$ cat config.mk
export PLATFORM = asap7
export DESIGN_NAME = alu_sequencer
export DESIGN_NICKNAME = d
export VERILOG_FILES = /design/src/rtl/alu_seq_pkg.sv /design/src/rtl/alu_core.sv /design/src/rtl/alu_sequencer.sv
export SDC_FILE = /design/constraint.sdc
export NUM_CORES = 1
export LEC_CHECK = 0
export BUFFER_PORTS_ARGS = -buffer_cell BUFx2_ASAP7_75t_R
export CAP_MARGIN = 0
export CORE_MARGIN = 1.2
export CORE_UTILIZATION = 47
export CORNER = BC
export DETAILED_ROUTE_END_ITERATION = 8
export PLACE_DENSITY = 0.66
export SLEW_MARGIN = 25
export SYNTH_ARGS = -nofsm -noshare
export SYNTH_HDL_FRONTEND = slang
export SYNTH_SLANG_ARGS = --single-unit
$ cat constraint.sdc
# times in ps, capacitances in fF
create_clock -name clk -period 400 [get_ports clk]
set_clock_uncertainty 10 [all_clocks]
set_input_delay 80 -clock clk [delete_from_list [all_inputs] [get_ports clk]]
set_output_delay 80 -clock clk [all_outputs]
set_load 1 [all_outputs]
$ cat src/rtl/alu_seq_pkg.sv
// Shared types for the ALU sequencer: opcodes, FSM states and instruction field offsets.
// Opcode 5 is JNZ when ALU_SEQ_JNZ_EN is defined, SHL otherwise.
package alu_seq_pkg;

  localparam int OP_W = 3;

  typedef enum logic [2:0] {
    OP_ADD  = 3'd0,
    OP_SUB  = 3'd1,
    OP_AND  = 3'd2,
    OP_OR   = 3'd3,
    OP_XOR  = 3'd4,
`ifdef ALU_SEQ_JNZ_EN
    OP_JNZ  = 3'd5,
`else
    OP_SHL  = 3'd5,
`endif
    OP_LDI  = 3'd6,
    OP_HALT = 3'd7
  } opcode_e;

  typedef enum logic [1:0] {
    ST_IDLE  = 2'd0,
    ST_FETCH = 2'd1,
    ST_EXEC  = 2'd2,
    ST_DONE  = 2'd3
  } state_e;

  // Instruction layout, MSB to LSB: op | rd | rs | imm
  function automatic int instr_w(input int data_w, input int rsel_w);
    return OP_W + 2 * rsel_w + data_w;
  endfunction

  function automatic int op_lsb(input int data_w, input int rsel_w);
    return data_w + 2 * rsel_w;
  endfunction

  function automatic int rd_lsb(input int data_w, input int rsel_w);
    return data_w + rsel_w;
  endfunction

  function automatic int rs_lsb(input int data_w);
    return data_w;
  endfunction

endpackage

$ cat src/rtl/alu_core.sv
// Combinational ALU: result, next carry and register write-enable for one opcode.
// With ALU_SEQ_JNZ_EN defined, opcode 5 (JNZ) writes nothing here; the sequencer handles the jump.
module alu_core
  import alu_seq_pkg::*;
#(
  parameter int DATA_W = 8
) (
  input  logic [2:0]        op,
  input  logic [DATA_W-1:0] a,
  input  logic [DATA_W-1:0] b,
  input  logic              carry_in,
  output logic [DATA_W-1:0] y,
  output logic              carry,
  output logic              we
);

  opcode_e         op_e;
  logic [DATA_W:0] sum;

  assign op_e = opcode_e'(op);

  always_comb begin
    y     = a;
    carry = carry_in;
    we    = 1'b1;
    sum   = '0;
    case (op_e)
      OP_ADD: begin
        sum   = {1'b0, a} + {1'b0, b};
        y     = sum[DATA_W-1:0];
        carry = sum[DATA_W];
      end
      OP_SUB: begin
        y     = a - b;
        carry = (b > a);
      end
      OP_AND: begin
        y     = a & b;
        carry = 1'b0;
      end
      OP_OR: begin
        y     = a | b;
        carry = 1'b0;
      end
      OP_XOR: begin
        y     = a ^ b;
        carry = 1'b0;
      end
`ifdef ALU_SEQ_JNZ_EN
      OP_JNZ: we = 1'b0;
`else
      OP_SHL: begin
        y     = {a[DATA_W-2:0], 1'b0};
        carry = a[DATA_W-1];
      end
`endif
      OP_LDI:  y  = b;   // carry passes through unchanged
      OP_HALT: we = 1'b0;
      default: we = 1'b0;
    endcase
  end

endmodule

$ cat src/rtl/alu_sequencer.sv
// Self-sequencing execution unit: host-loaded program memory, pc, register file, carry flag.
// Define ALU_SEQ_JNZ_EN to turn opcode 5 into a conditional jump instead of SHL.
module alu_sequencer
  import alu_seq_pkg::*;
#(
  parameter int DATA_W = 8,
  parameter int ADDR_W = 4,
  parameter int RSEL_W = 2
) (
  input  logic                               clk,
  input  logic                               rst,
  input  logic                               prog_we,
  input  logic [ADDR_W-1:0]                  prog_addr,
  input  logic [instr_w(DATA_W, RSEL_W)-1:0] prog_data,
  input  logic                               start,
  output logic                               busy,
  output logic                               done,
  output logic [ADDR_W-1:0]                  pc,
  output logic [DATA_W-1:0]                  result_out,
  output logic                               carry_out,
  input  logic [RSEL_W-1:0]                  dbg_sel,
  output logic [DATA_W-1:0]                  dbg_data
);

  localparam int INSTR_W = instr_w(DATA_W, RSEL_W);
  localparam int DEPTH   = 1 << ADDR_W;
  localparam int NREGS   = 1 << RSEL_W;
  localparam int OP_LSB  = op_lsb(DATA_W, RSEL_W);
  localparam int RD_LSB  = rd_lsb(DATA_W, RSEL_W);
  localparam int RS_LSB  = rs_lsb(DATA_W);

  logic [INSTR_W-1:0] mem [DEPTH];
  logic [INSTR_W-1:0] ir_q;
  logic [DATA_W-1:0]  regs [NREGS];

  state_e              state_q, state_d;
  logic [ADDR_W-1:0]   pc_q, pc_d;
  logic                busy_q, busy_d;
  logic                done_q, done_d;
  logic                carry_q, carry_d;
  logic [DATA_W-1:0]   result_q, result_d;

  logic                mem_we;
  logic                fetch_en;
  logic                rf_we;
  logic [2:0]          ir_op;
  opcode_e             ir_opcode;
  logic [RSEL_W-1:0]   ir_rd;
  logic [RSEL_W-1:0]   ir_rs;
  logic [DATA_W-1:0]   ir_imm;
  logic [DATA_W-1:0]   rd_val;
  logic [DATA_W-1:0]   rs_val;
  logic [DATA_W-1:0]   alu_b;
  logic [DATA_W-1:0]   alu_y;
  logic                alu_carry;
  logic                alu_we;

  assign ir_op     = ir_q[OP_LSB +: OP_W];
  assign ir_opcode = opcode_e'(ir_op);
  assign ir_rd     = ir_q[RD_LSB +: RSEL_W];
  assign ir_rs     = ir_q[RS_LSB +: RSEL_W];
  assign ir_imm    = ir_q[DATA_W-1:0];
  assign rd_val    = regs[ir_rd];
  assign rs_val    = regs[ir_rs];
  assign alu_b     = (ir_opcode == OP_LDI) ? ir_imm : rs_val;

  alu_core #(
    .DATA_W (DATA_W)
  ) u_alu (
    .op       (ir_op),
    .a        (rd_val),
    .b        (alu_b),
    .carry_in (carry_q),
    .y        (alu_y),
    .carry    (alu_carry),
    .we       (alu_we)
  );

  // Host writes only land while the program is not running.
  assign mem_we   = prog_we && ((state_q == ST_IDLE) || (state_q == ST_DONE));
  assign fetch_en = (state_q == ST_FETCH);

  // Program memory has no reset so a loaded program survives rst.
  always_ff @(posedge clk) begin
    if (mem_we) begin
      mem[prog_addr] <= prog_data;
    end
    if (fetch_en) begin
      ir_q <= mem[pc_q];
    end
  end

  always_comb begin
    state_d  = state_q;
    pc_d     = pc_q;
    busy_d   = busy_q;
    done_d   = 1'b0;
    carry_d  = carry_q;
    result_d = result_q;
    rf_we    = 1'b0;
    case (state_q)
      ST_IDLE: begin
        if (start) begin
          state_d = ST_FETCH;
          pc_d    = '0;
          busy_d  = 1'b1;
        end
      end
      ST_FETCH: state_d = ST_EXEC;
      ST_EXEC: begin
        if (ir_opcode == OP_HALT) begin
          state_d = ST_DONE;
          busy_d  = 1'b0;
          done_d  = 1'b1;
        end else begin
          state_d = ST_FETCH;
          pc_d    = pc_q + ADDR_W'(1);
          carry_d = alu_carry;
          if (alu_we) begin
            rf_we    = 1'b1;
            result_d = alu_y;
          end
`ifdef ALU_SEQ_JNZ_EN
          if ((ir_opcode == OP_JNZ) && (rd_val != '0)) begin
            pc_d = ADDR_W'(ir_imm);
          end
`endif
        end
      end
      ST_DONE: state_d = ST_IDLE;
      default: state_d = ST_IDLE;
    endcase
  end

  always_ff @(posedge clk) begin
    if (rst) begin
      state_q  <= ST_IDLE;
      pc_q     <= '0;
      busy_q   <= 1'b0;
      done_q   <= 1'b0;
      carry_q  <= 1'b0;
      result_q <= '0;
    end else begin
      state_q  <= state_d;
      pc_q     <= pc_d;
      busy_q   <= busy_d;
      done_q   <= done_d;
      carry_q  <= carry_d;
      result_q <= result_d;
    end
  end

  for (genvar gi = 0; gi < NREGS; gi++) begin : g_rf
    logic [DATA_W-1:0] rf_q;
    always_ff @(posedge clk) begin
      if (rst) begin
        rf_q <= '0;
      end else if (rf_we && (ir_rd == RSEL_W'(gi))) begin
        rf_q <= alu_y;
      end
    end
    assign regs[gi] = rf_q;
  end

  assign busy       = busy_q;
  assign done       = done_q;
  assign pc         = pc_q;
  assign result_out = result_q;
  assign carry_out  = carry_q;
  assign dbg_data   = regs[dbg_sel];

endmodule

After elaboration in Yosys (flattened, before gate mapping)
Memory sizes are Yosys's and may differ from the RTL's. A register that Yosys moved wholly into a read port is not among the register bits.
Cells that the tools add are included.

storage, ports and cells
  bits in registers = 49
  bits in writable memories = 240
  bits of input ports = 25
  memories kept = 1

memories
  memory  words  width  read ports  clocked after memory_dff  wr ports  RTL line             RTL
  mem     16     15     1           1                         1         alu_sequencer.sv:32  logic [INSTR_W-1:0] mem [DEPTH];

cells by class
  add/subtract/negate cells = 3
  magnitude comparators = 4
  equal/unequal tests = 16
  muxes and demuxes = 26
  bitwise operators = 8
  reduce and logical (&&, ||, !) cells = 17

operator list
  cell                                                             count
  8-bit 2-to-1 mux                                                 7
  8-bit one-hot mux with 7 select lines                            1
  8-bit binary-select mux with 2-bit select                        3
  3-bit == test, second input constant                             4
  8-bit by 8-bit adder with 9-bit output                           1
  3-bit >= comparator, second input constant                       3
  2-bit inverter with 3-bit output                                 3
  3-bit AND reduction                                              3
  8-bit AND                                                        1
  2-bit == test, second input constant                             4
  8-bit greater-than comparator                                    1
  4-bit 2-to-1 mux                                                 2
  8-bit bitwise OR                                                 1
  2-bit one-hot mux with 4 select lines                            1
  4-bit one-hot mux with 2 select lines                            1
  8-bit subtractor                                                 1
  8-bit XOR                                                        1
  1-bit 2-to-1 mux                                                 7
  3-bit by 2-bit == test with 1-bit output, second input constant  2
  2-bit inequality test, second input constant                     3
  1-bit logical AND                                                5
  4-bit by 1-bit adder with 4-bit output, second input constant    1
  2-bit by 1-bit == test with 1-bit output, second input constant  2
  2-bit logical NOT                                                2
  other kinds (12)                                                 14

Longest topological paths before layout
Gate-level depths: netlist of the first run.

  depth in word-level cells = 7
  depth in mapped cells = 14
  gate-level depth less buffers = 12

Hierarchy
From an unflattened synthesis of the first run, not the netlist that was laid out.

second synthesis, totals
  cell total of the unflattened synthesis = 1772
  area, all modules = 225.378 um^2

modules (own cells, without submodules)
  module         instances  cells each  area each (um^2)  seq. area each (um^2)
  alu_sequencer  1          1591        206.307           88.646
  alu_core       1          181         19.071            0.000

Worst setup path before layout of the first run
No wires, ideal clock.

  kind = register to register
  from = register ir_q[11] (read register of mem)
  to = register g_rf[0].rf_q[6]
  setup time = 10.1 ps
  data arrival time = 327.7 ps
  path slack = 52.2 ps
  stages on the path, launching flop included = 15
  path buffers = 2
  clock period less this slack = 347.8 ps
  cells stage by stage = DFFHQNx1 BUFx3 BUFx2 NAND2x1 OA211x2 AO21x1 AND2x2 FAx1 INVx1 MAJx2 MAJx2 OA33x2 AND4x1 OR3x1 OA211x2

on the way
  longest elaborated chain between the ends = 6
  elaborated cells between the ends (all ways) = 12

ends and longest elaborated chain
  element                                                 RTL line              RTL
  start, declared                                         alu_sequencer.sv:33   logic [INSTR_W-1:0] ir_q;
  2-bit inverter with 3-bit output (not written as such)  alu_sequencer.sv:63   assign rd_val = regs[ir_rd];
  8-bit binary-select mux with 2-bit select               alu_sequencer.sv:63
  8-bit 2-to-1 mux (not written as such) (2 in series)    alu_sequencer.sv:63
  8-bit subtractor, or another cell as far along          alu_core.sv:34        y = a - b;
  8-bit one-hot mux with 7 select lines                   alu_core.sv:27        case (op_e)
  end signal, assigned                                    alu_sequencer.sv:159  rf_q <= alu_y;
  end, declared                                           alu_sequencer.sv:154  logic [DATA_W-1:0] rf_q;

Several ways; a longest one is shown, not always the timed one. The select of a mux whose other input is x is not followed.
A chain may end at the register's enable or synchronous reset.

Worst setup path in the final report of the first run
  from = register ir_q[11] (read register of mem)
  to = register g_rf[0].rf_q[7]

The elaborated chain is that of the path after synthesis.

==> results.sh, run 1 <==
export IMPL_drv_slew=0
export IMPL_syn_to_final_growth_pct=2.83
export IMPL_cts_resized=0
export IMPL_synth_top_cells_by_area="DFFHQNx1, AO21x1, OA211x2"
export IMPL_rows=82
export IMPL_drt_wl_total_um=5180
export IMPL_ys_async_sr_fraction_pct=0
export IMPL_drtAntennaViolNets=0
export IMPL_path_clk_slew_ps=14
export IMPL_finalSetupTns_ps=0
export IMPL_avgSynthCellArea_um2=0.122
export IMPL_synth_top_flop_cell="DFFHQNx1"
export IMPL_clockRootBuffer="BUFx8"
export IMPL_crit_chain="BUFx3 -> NAND2x1 -> OA211x2 -> AO21x1 -> NAND2x1 -> NAND2x1 -> AO32x1 -> OR4x1 -> OR3x1 -> OA211x2"
export IMPL_initial_utilization_pct=47.8
export IMPL_wire_per_inst_um=2.52
export IMPL_syn_inst=1944
export IMPL_grt_max_degree=66
export IMPL_vias=16700
export IMPL_max_slew_margin_pct=38.2
export IMPL_antenna_cells=0
export IMPL_arrival_ps=406
export IMPL_maxCapViolCount=0
export IMPL_cpMaxStageDelayCell="DFFHQNx1"
export IMPL_die_h_um=24.8
export IMPL_via_per_inst=8.10
export IMPL_regToRegStartpoint="ir_q[11]"
export IMPL_power_density_nw_per_um2=19200
export IMPL_synth_distinct_cells=42
export IMPL_firstDrtPassIters=4
export IMPL_grtUsageTotal_pct=9.85
export IMPL_synth_seq_cells=304
export IMPL_grt_setup_unrepaired="no"
export IMPL_cts_made_buffers=18
export IMPL_critPathCaptureType="flop"
export IMPL_cts_sinks=304
export IMPL_core_um2=495
export IMPL_synth_most_common_cell="AO21x1"
export IMPL_tightest_slew_ps=198
export IMPL_io_buffers=47
export IMPL_placedCellCount=2027
export IMPL_whs_path_depth=2
export IMPL_r2r_end="g_rf[0].rf_q[7]"
export IMPL_dieWidth_um=24.8
export IMPL_dp_hpwl_um=3370
export IMPL_period_minus_slack_ps=351
export IMPL_grt_overflow=0
export IMPL_postCtsSetupBuffers=0
export IMPL_required_ps=455
export IMPL_drt_iter0_markers=429
export IMPL_ys_warn_count=1
export IMPL_timing_critical_path_buf_inv=1
export IMPL_ir_worst_vdd_mv=5.33
export IMPL_crit_path_frequent_cell="NAND2x1"
export IMPL_min_path_type="in -> reg"
export IMPL_rr_worst_depth=10
export IMPL_yosysTopAreaCell="DFFHQNx1"
export IMPL_p_leak_nw=156
export IMPL_timing_final_crit_share_pct=87.7
export IMPL_htree_levels=1
export IMPL_io_pin_count=48
export IMPL_finalNonFillerCells=2058
export IMPL_min_to="done"
export IMPL_hold_viol=0
export IMPL_gp_congestion=0.572
export IMPL_ys_seq_area_share_pct=37.5
export IMPL_max_freq_mhz=2850
export IMPL_syn_nets=1971
export IMPL_postCtsHoldBufs=0
export IMPL_fin_nets=1910
export IMPL_path_class="reg -> reg"
export IMPL_die_area_um2=617
export IMPL_grt_pass1_vias=14500
export IMPL_clock_path_buffers=3
export IMPL_finalCoreUtilization_pct=49.1
export IMPL_status="finished clean"
export IMPL_drive_gt1_share_pct=28.7
export IMPL_ys_top_cells_by_count="AO21x1, DFFHQNx1, NAND2x1"
export IMPL_clkLatencyLatePin_ps=73
export IMPL_syn_area_um2=237
export IMPL_worstSetupStartpointType="flop"
export IMPL_cpLargestDelayFamily="simple AND/OR/NAND/NOR gates"
export IMPL_cts_tree="built"
export IMPL_cp_max_fo=27
export IMPL_drc=0
export IMPL_grt_pass1_wl_um=7870
export IMPL_synth_top_area_share_pct=37.5
export IMPL_timing_hold_ws_ps=16.2
export IMPL_holdCritStartpoint="rst"
export IMPL_reg2reg_slack_ps=49
export IMPL_setup_viol=0
export IMPL_slowest_delay_ps=65
## per-stage QoR
step	cell area (µm²)	total power, mW	worst slack, ps
6_report	243	4.68	49.4
3_5_place_dp	236	3.80	46.2
4_1_cts	243	4.68	50.8
2_1_floorplan	237	3.66	52.2
5_1_grt	243	4.81	37.5
3_3_place_gp	236	3.79	50.8
## worst max path at each step
stage                        start         endpoint  cells after the start
after floorplan           ir_q[11]  g_rf[0].rf_q[6]                     14
after global placement    ir_q[10]  g_rf[1].rf_q[6]                     12
after detailed placement   ir_q[8]  g_rf[0].rf_q[6]                     12
after CTS                  ir_q[8]  g_rf[0].rf_q[6]                     12
after global routing      ir_q[10]  g_rf[0].rf_q[6]                     12
final                     ir_q[11]  g_rf[0].rf_q[7]                     10
## cells in the final DEF, fill, tap and decap left out, types with 14 or more instances in the layout
cell type and n:
AO21x1 307, INVx1 153, OR2x2 23, OA21x2 125, OA211x2 171, DFFHQNx1 303, OAI21x1 14, OR3x1 84
AND2x2 77, AND3x1 23, BUFx2 49, NOR2x1 193, BUFx3 26, NAND2x1 219, BUFx16f 15
## power breakdown
| part | switching (mW) | internal, mW |
|---|---|---|
| Clock | 0.444 | 0.452 |
| Combinational | 0.877 | 1.02 |
| Sequential | 0.226 | 1.66 |
| Total | 1.55 | 3.13 |
## state kept, by name (all words and copies together) (netlist names)
name,count
state_q,2
done,1
mem,240
g_rf.rf_q,32
carry_out,1
busy,1
result_out,8
pc,4
ir_q,15
## layer usage
layer / vias up / wire [µm] / GRT usage (%)
M7: - / 0 / 0
M6: 0 / 0 / 0
M5: 0 / 86 / 1.14
M4: 69 / 423 / 1.77
M3: 851 / 2560 / 20.8
M2: 9286 / 2100 / 23.8
M1: 6457 / - / -
## cell families (layout without fill, tap and decap cells)
kind of cell / Yosys count / after routing / synth area share, %
AOI/OAI and AO/OA: 674 / 674 / 29.6
xor gates and xnor gates: 11 / 11 / 0.746
adders and majority gates: 9 / 9 / 0.561
buffers and inverters: 313 / 263 / 7.98
DFF: 304 / 304 / 37.5
and+or+nand+nor: 633 / 633 / 23.6
## cell type report
type | count | area, µm²
Clock buffer | 24 | 6.18
Clock inverter | 7 | 1.39
Fill cell | 2451 | 252
Inverter | 154 | 6.75
Multi-Input combinational cell | 1327 | 129
Sequential cell | 304 | 88.7
Tap cell | 164 | 4.78
Timing Repair Buffer | 78 | 6.43
## worst reg2reg max path, stage delays in order, from the launching register on
cell	delay (ps)
DFFHQNx1	65
BUFx3	43
NAND2x1	14
OA211x2	27
AO21x1	28
NAND2x1	30
NAND2x1	20
AO32x1	27
OR4x1	36
OR3x1	25
OA211x2	22
Power figures use the tool's default switching activity.
==> inputs of run 2 (changes only) <==
PLACE_DENSITY = 0.61   (was 0.66)
SLEW_MARGIN = 0   (was 25)
==> results.sh, run 2 (same netlist as run 1, synthesis figures left out) <==
export IMPL_cts_made_buffers=18
export IMPL_drive_gt1_share_pct=28.6
export IMPL_timing_final_crit_share_pct=90.1
export IMPL_postCtsHoldBufs=0
export IMPL_place_ws_ps=40.5
export IMPL_finalNonFillerCells=2055
export IMPL_via_per_inst=8.09
export IMPL_max_slew_margin_pct=22.4
export IMPL_r2r_end="ir_q[12]"
export IMPL_grt_pass1_vias=14200
export IMPL_core_um2=495
export IMPL_grt_max_degree=107
export IMPL_grt_setup_unrepaired="no"
export IMPL_grt_overflow=0
export IMPL_drt_wl_total_um=5410
export IMPL_arrival_ps=408
export IMPL_cts_resized=0
export IMPL_finalInstanceArea_um2=243
export IMPL_critical_path_cell_count=8
export IMPL_place_area_um2=236
export IMPL_reg_top3="mem: 240 flops, g_rf.rf_q: 32 flops, ir_q: 15 flops"
export IMPL_setup_viol=0
export IMPL_die_area_um2=617
export IMPL_worstSetupStartpointType="flop"
export IMPL_final_cell_mix="AO21x1, DFFHQNx1, NAND2x1"
export IMPL_clockRootBuffer="BUFx8"
export IMPL_antenna_cells=0
export IMPL_placedCellCount=2025
export IMPL_timing_critical_path_buf_inv=1
export IMPL_io_buffers=47
export IMPL_final_common_cell="AO21x1"
export IMPL_status="finished clean"
export IMPL_cpMaxStageDelayCell="DFFHQNx3"
export IMPL_drv_slew=0
export IMPL_finalCoreUtilization_pct=49.1
export IMPL_p_leak_nw=156
export IMPL_hold_viol=0
export IMPL_timing_hold_ws_ps=16.9
export IMPL_regMostFlops="mem"
export IMPL_regToRegStartpoint="pc[0]"
export IMPL_slowest_delay_ps=69
export IMPL_whs_path_depth=2
export IMPL_period_minus_slack_ps=361
export IMPL_dp_hpwl_um=3510
export IMPL_initial_utilization_pct=47.8
export IMPL_drt_iter0_markers=354
export IMPL_dieWidth_um=24.8
export IMPL_total_power_mw=4.65
export IMPL_min_path_type="in -> reg"
export IMPL_grtUsageTotal_pct=10.3
export IMPL_fin_nets=1908
export IMPL_drtAntennaViolNets=0
export IMPL_cpLargestDelayFamily="simple AND/OR/NAND/NOR gates"
export IMPL_path_class="reg -> reg"
export IMPL_drc=0
export IMPL_clock_path_buffers=3
export IMPL_largest_register_ff_count=240
export IMPL_gp_congestion=0.572
export IMPL_crit_chain="BUFx24 -> AND2x2 -> AO21x1 -> OR2x2 -> OA211x2 -> OR3x1 -> OA211x2 -> AOI21x1"
export IMPL_tightest_slew_ps=248
export IMPL_grt_pass1_wl_um=8130
export IMPL_reg2reg_slack_ps=39
export IMPL_syn_to_final_growth_pct=2.69
export IMPL_cts_sinks=304
export IMPL_rr_worst_depth=8
export IMPL_cp_max_fo=106
export IMPL_rows=82
export IMPL_crit_path_frequent_cell="OA211x2"
export IMPL_holdCritStartpoint="rst"
export IMPL_wire_per_inst_um=2.63
export IMPL_max_freq_mhz=2770
export IMPL_cts_tree="built"
export IMPL_maxCapViolCount=0
export IMPL_crit_end="ir_q[12]"
export IMPL_critPathCaptureType="flop"
export IMPL_firstDrtPassIters=4
export IMPL_clkLatencyLatePin_ps=72
export IMPL_ir_worst_vdd_mv=5.62
export IMPL_startpoint="pc[0]"
export IMPL_die_h_um=24.8
export IMPL_postCtsSetupBuffers=0
export IMPL_path_clk_slew_ps=13
export IMPL_io_pin_count=48
export IMPL_power_density_nw_per_um2=19100
export IMPL_required_ps=447
export IMPL_vias=16600
export IMPL_finalSetupTns_ps=0
export IMPL_htree_levels=1
export IMPL_setup_slack_ps=39.4
==> run 2: routing by layer <==
metal	track usage, %	up-vias	wire (µm)
M7	0	-	0
M6	0	0	0
M5	1.11	0	84
M4	1.62	66	366
M3	21.5	760	2670
M2	25.7	9345	2280
M1	-	6452	-
==> run 2: power breakdown <==
part / switching (mW) / internal [mW]
clock: 0.419 / 0.435
sequential: 0.216 / 1.66
combinational: 0.890 / 1.02
total: 1.52 / 3.12
==> run 2: worst min path at each step <==
stage                      end  slack [ps]
finish              state_q[1]          17
global route        state_q[1]          14
CTS                 state_q[1]          13
detailed placement     ir_q[0]          26
global placement       ir_q[0]          26
floorplan              ir_q[5]          25
==> run 2: worst register-to-register path, stage by stage (launching register included) <==
cell,delay [ps]
DFFHQNx3,69
BUFx24,34
AND2x2,120
AO21x1,17
OR2x2,16
OA211x2,25
OR3x1,20
OA211x2,28
AOI21x1,10
==> run 2: final cells by class <==
type	count	area [µm²]
Fill cell	2565	252
Multi-Input combinational cell	1327	129
Sequential cell	304	88.7
Inverter	154	6.75
Timing Repair Buffer	76	6.60
Clock buffer	26	6.21
Tap cell	164	4.78
Clock inverter	4	0.846
==> inputs of run 3 (changes only) <==
--- a/constraint.sdc
+++ b/constraint.sdc
@@ -5,2 +5,2 @@
 set_output_delay 80 -clock clk [all_outputs]
-set_load 1 [all_outputs]
+set_load 5 [all_outputs]
==> results.sh, run 3 (same netlist as run 1, synthesis figures left out) <==
export IMPL_cpLargestDelayFamily="simple AND/OR/NAND/NOR gates"
export IMPL_grt_use_m3_pct=21.6
export IMPL_clkLatencyLatePin_ps=75
export IMPL_dp_hpwl_um=3540
export IMPL_cts_resized=0
export IMPL_power_density_nw_per_um2=19700
export IMPL_slowest_delay_ps=69
export IMPL_dieWidth_um=24.8
export IMPL_clock_path_buffers=3
export IMPL_wl_m4_um=403
export IMPL_crit_chain="BUFx24 -> AND2x2 -> AO21x1 -> OR2x2 -> OA211x2 -> OR3x1 -> AND3x1 -> AOI21x1"
export IMPL_p_leak_nw=158
export IMPL_maxCapViolCount=0
export IMPL_antenna_cells=0
export IMPL_grt_pass1_vias=14500
export IMPL_grtUsageTotal_pct=10.4
export IMPL_multi_input_area_um2=129
export IMPL_max_slew_margin_pct=12.2
export IMPL_die_area_um2=617
export IMPL_grt_pass1_wl_um=8180
export IMPL_cts_sinks=304
export IMPL_reg_top3="mem: 240 flops, g_rf.rf_q: 32 flops, ir_q: 15 flops"
export IMPL_postCtsSetupBuffers=0
export IMPL_drive_gt1_share_pct=28.7
export IMPL_io_pin_count=48
export IMPL_die_h_um=24.8
export IMPL_busiest_layer="M2"
export IMPL_p_switching_mw=1.56
export IMPL_sw_frac_of_total_pct=32.5
export IMPL_setup_viol=0
export IMPL_worstSetupStartpointType="flop"
export IMPL_drtAntennaViolNets=0
export IMPL_arrival_ps=421
export IMPL_clkPwrFrac_pct=21.0
export IMPL_power_frac_comb_pct=40.0
export IMPL_via_per_inst=8.14
export IMPL_clockRootBuffer="BUFx8"
export IMPL_core_um2=495
export IMPL_syn_to_final_growth_pct=3.40
export IMPL_fillCellCount=2581
export IMPL_cts_tree="built"
export IMPL_gp_congestion=0.572
export IMPL_required_ps=444
export IMPL_period_minus_slack_ps=377
export IMPL_final_common_cell="AO21x1"
export IMPL_wl_m3_um=2650
export IMPL_ir_worst_vdd_mv=6.17
export IMPL_final_cell_mix="AO21x1, DFFHQNx1, NAND2x1"
export IMPL_firstDrtPassIters=4
export IMPL_rows=82
export IMPL_timing_critical_path_buf_inv=1
export IMPL_postCtsHoldBufs=0
export IMPL_final_seq_area_um2=88.7
export IMPL_cts_made_buffers=18
export IMPL_cpMaxStageDelayCell="DFFHQNx3"
export IMPL_tightest_slew_ps=281
export IMPL_largest_register_ff_count=240
export IMPL_fin_nets=1909
export IMPL_finalSetupTns_ps=0
export IMPL_max_freq_mhz=2650
export IMPL_regMostFlops="mem"
export IMPL_drt_iter0_markers=409
export IMPL_initial_utilization_pct=47.8
export IMPL_cp_max_fo=106
export IMPL_grt_setup_unrepaired="no"
export IMPL_io_buffers=47
export IMPL_p_int_mw=3.25
export IMPL_critPathCaptureType="flop"
export IMPL_drv_slew=0
export IMPL_path_clk_slew_ps=14
export IMPL_timing_hold_ws_ps=13.0
export IMPL_htree_levels=1
export IMPL_p_seq_share_pct=39.0
export IMPL_path_class="reg -> reg"
export IMPL_drc=0
export IMPL_timing_final_crit_share_pct=94.3
export IMPL_vias=16800
export IMPL_m2_usage_pct=25.5
export IMPL_drt_wl_total_um=5440
export IMPL_grt_max_degree=107
export IMPL_wl_m2_um=2260
export IMPL_min_path_type="in -> reg"
export IMPL_status="finished clean"
export IMPL_m4_usage_pct=1.53
export IMPL_hold_viol=0
export IMPL_wire_per_inst_um=2.64
export IMPL_grt_overflow=0
run 3: layout make-up:
class	instances	share of cell area, %
Inverter	154	2.76
Timing Repair Buffer	77	2.74
Tap cell	164	1.96
Clock inverter	5	0.376
Multi-Input combinational cell	1327	52.8
Clock buffer	27	3.17
Sequential cell	304	36.3
run 3: metal layers:
metal  vias up  share of wire, %
M7           -                 0
M4          83               7.4
M6           0                 0
M2        9372                41
M3         842                49
M1        6456                 -
M5           0               2.4
run 3: worst paths after layout:
path	endpoint	cells past startpoint	start	slack, ps
setup / recovery	ir_q[11]	8	pc[0]	23
hold / removal	state_q[1]	2	rst	13
setup reg to reg	ir_q[11]	8	pc[0]	23
hold reg to reg	ir_q[0]	1	ir_q[0]	26
run 3: stage by stage:
| step | instances | total power [mW] | setup WS, ps | utilization [%] | instance area, µm² |
|---|---|---|---|---|---|
| finish | 2058 | 4.81 | 22.9 | 49.4 | 245 |
| global route | 2058 | 4.95 | 30.6 | 49.4 | 245 |
| CTS | 2058 | 4.81 | 44.6 | 49.4 | 245 |
| detailed placement | 2026 | 3.82 | 41.3 | 47.7 | 236 |
| global placement | 2026 | 3.81 | 44.6 | 47.7 | 236 |
| floorplan | 1944 | 3.67 | 52.2 | - | 237 |
run 3: power by group through the flow:
| stage | Sequential (mW) | Clock (mW) | Combinational [mW] |
|---|---|---|---|
| detailed placement | 1.92 | 0 | 1.90 |
| CTS | 1.88 | 1.02 | 1.91 |
| finish | 1.88 | 1.01 | 1.92 |
| global route | 1.89 | 1.05 | 2.00 |
| global placement | 1.91 | 0 | 1.90 |
| floorplan | 1.89 | 0 | 1.78 |
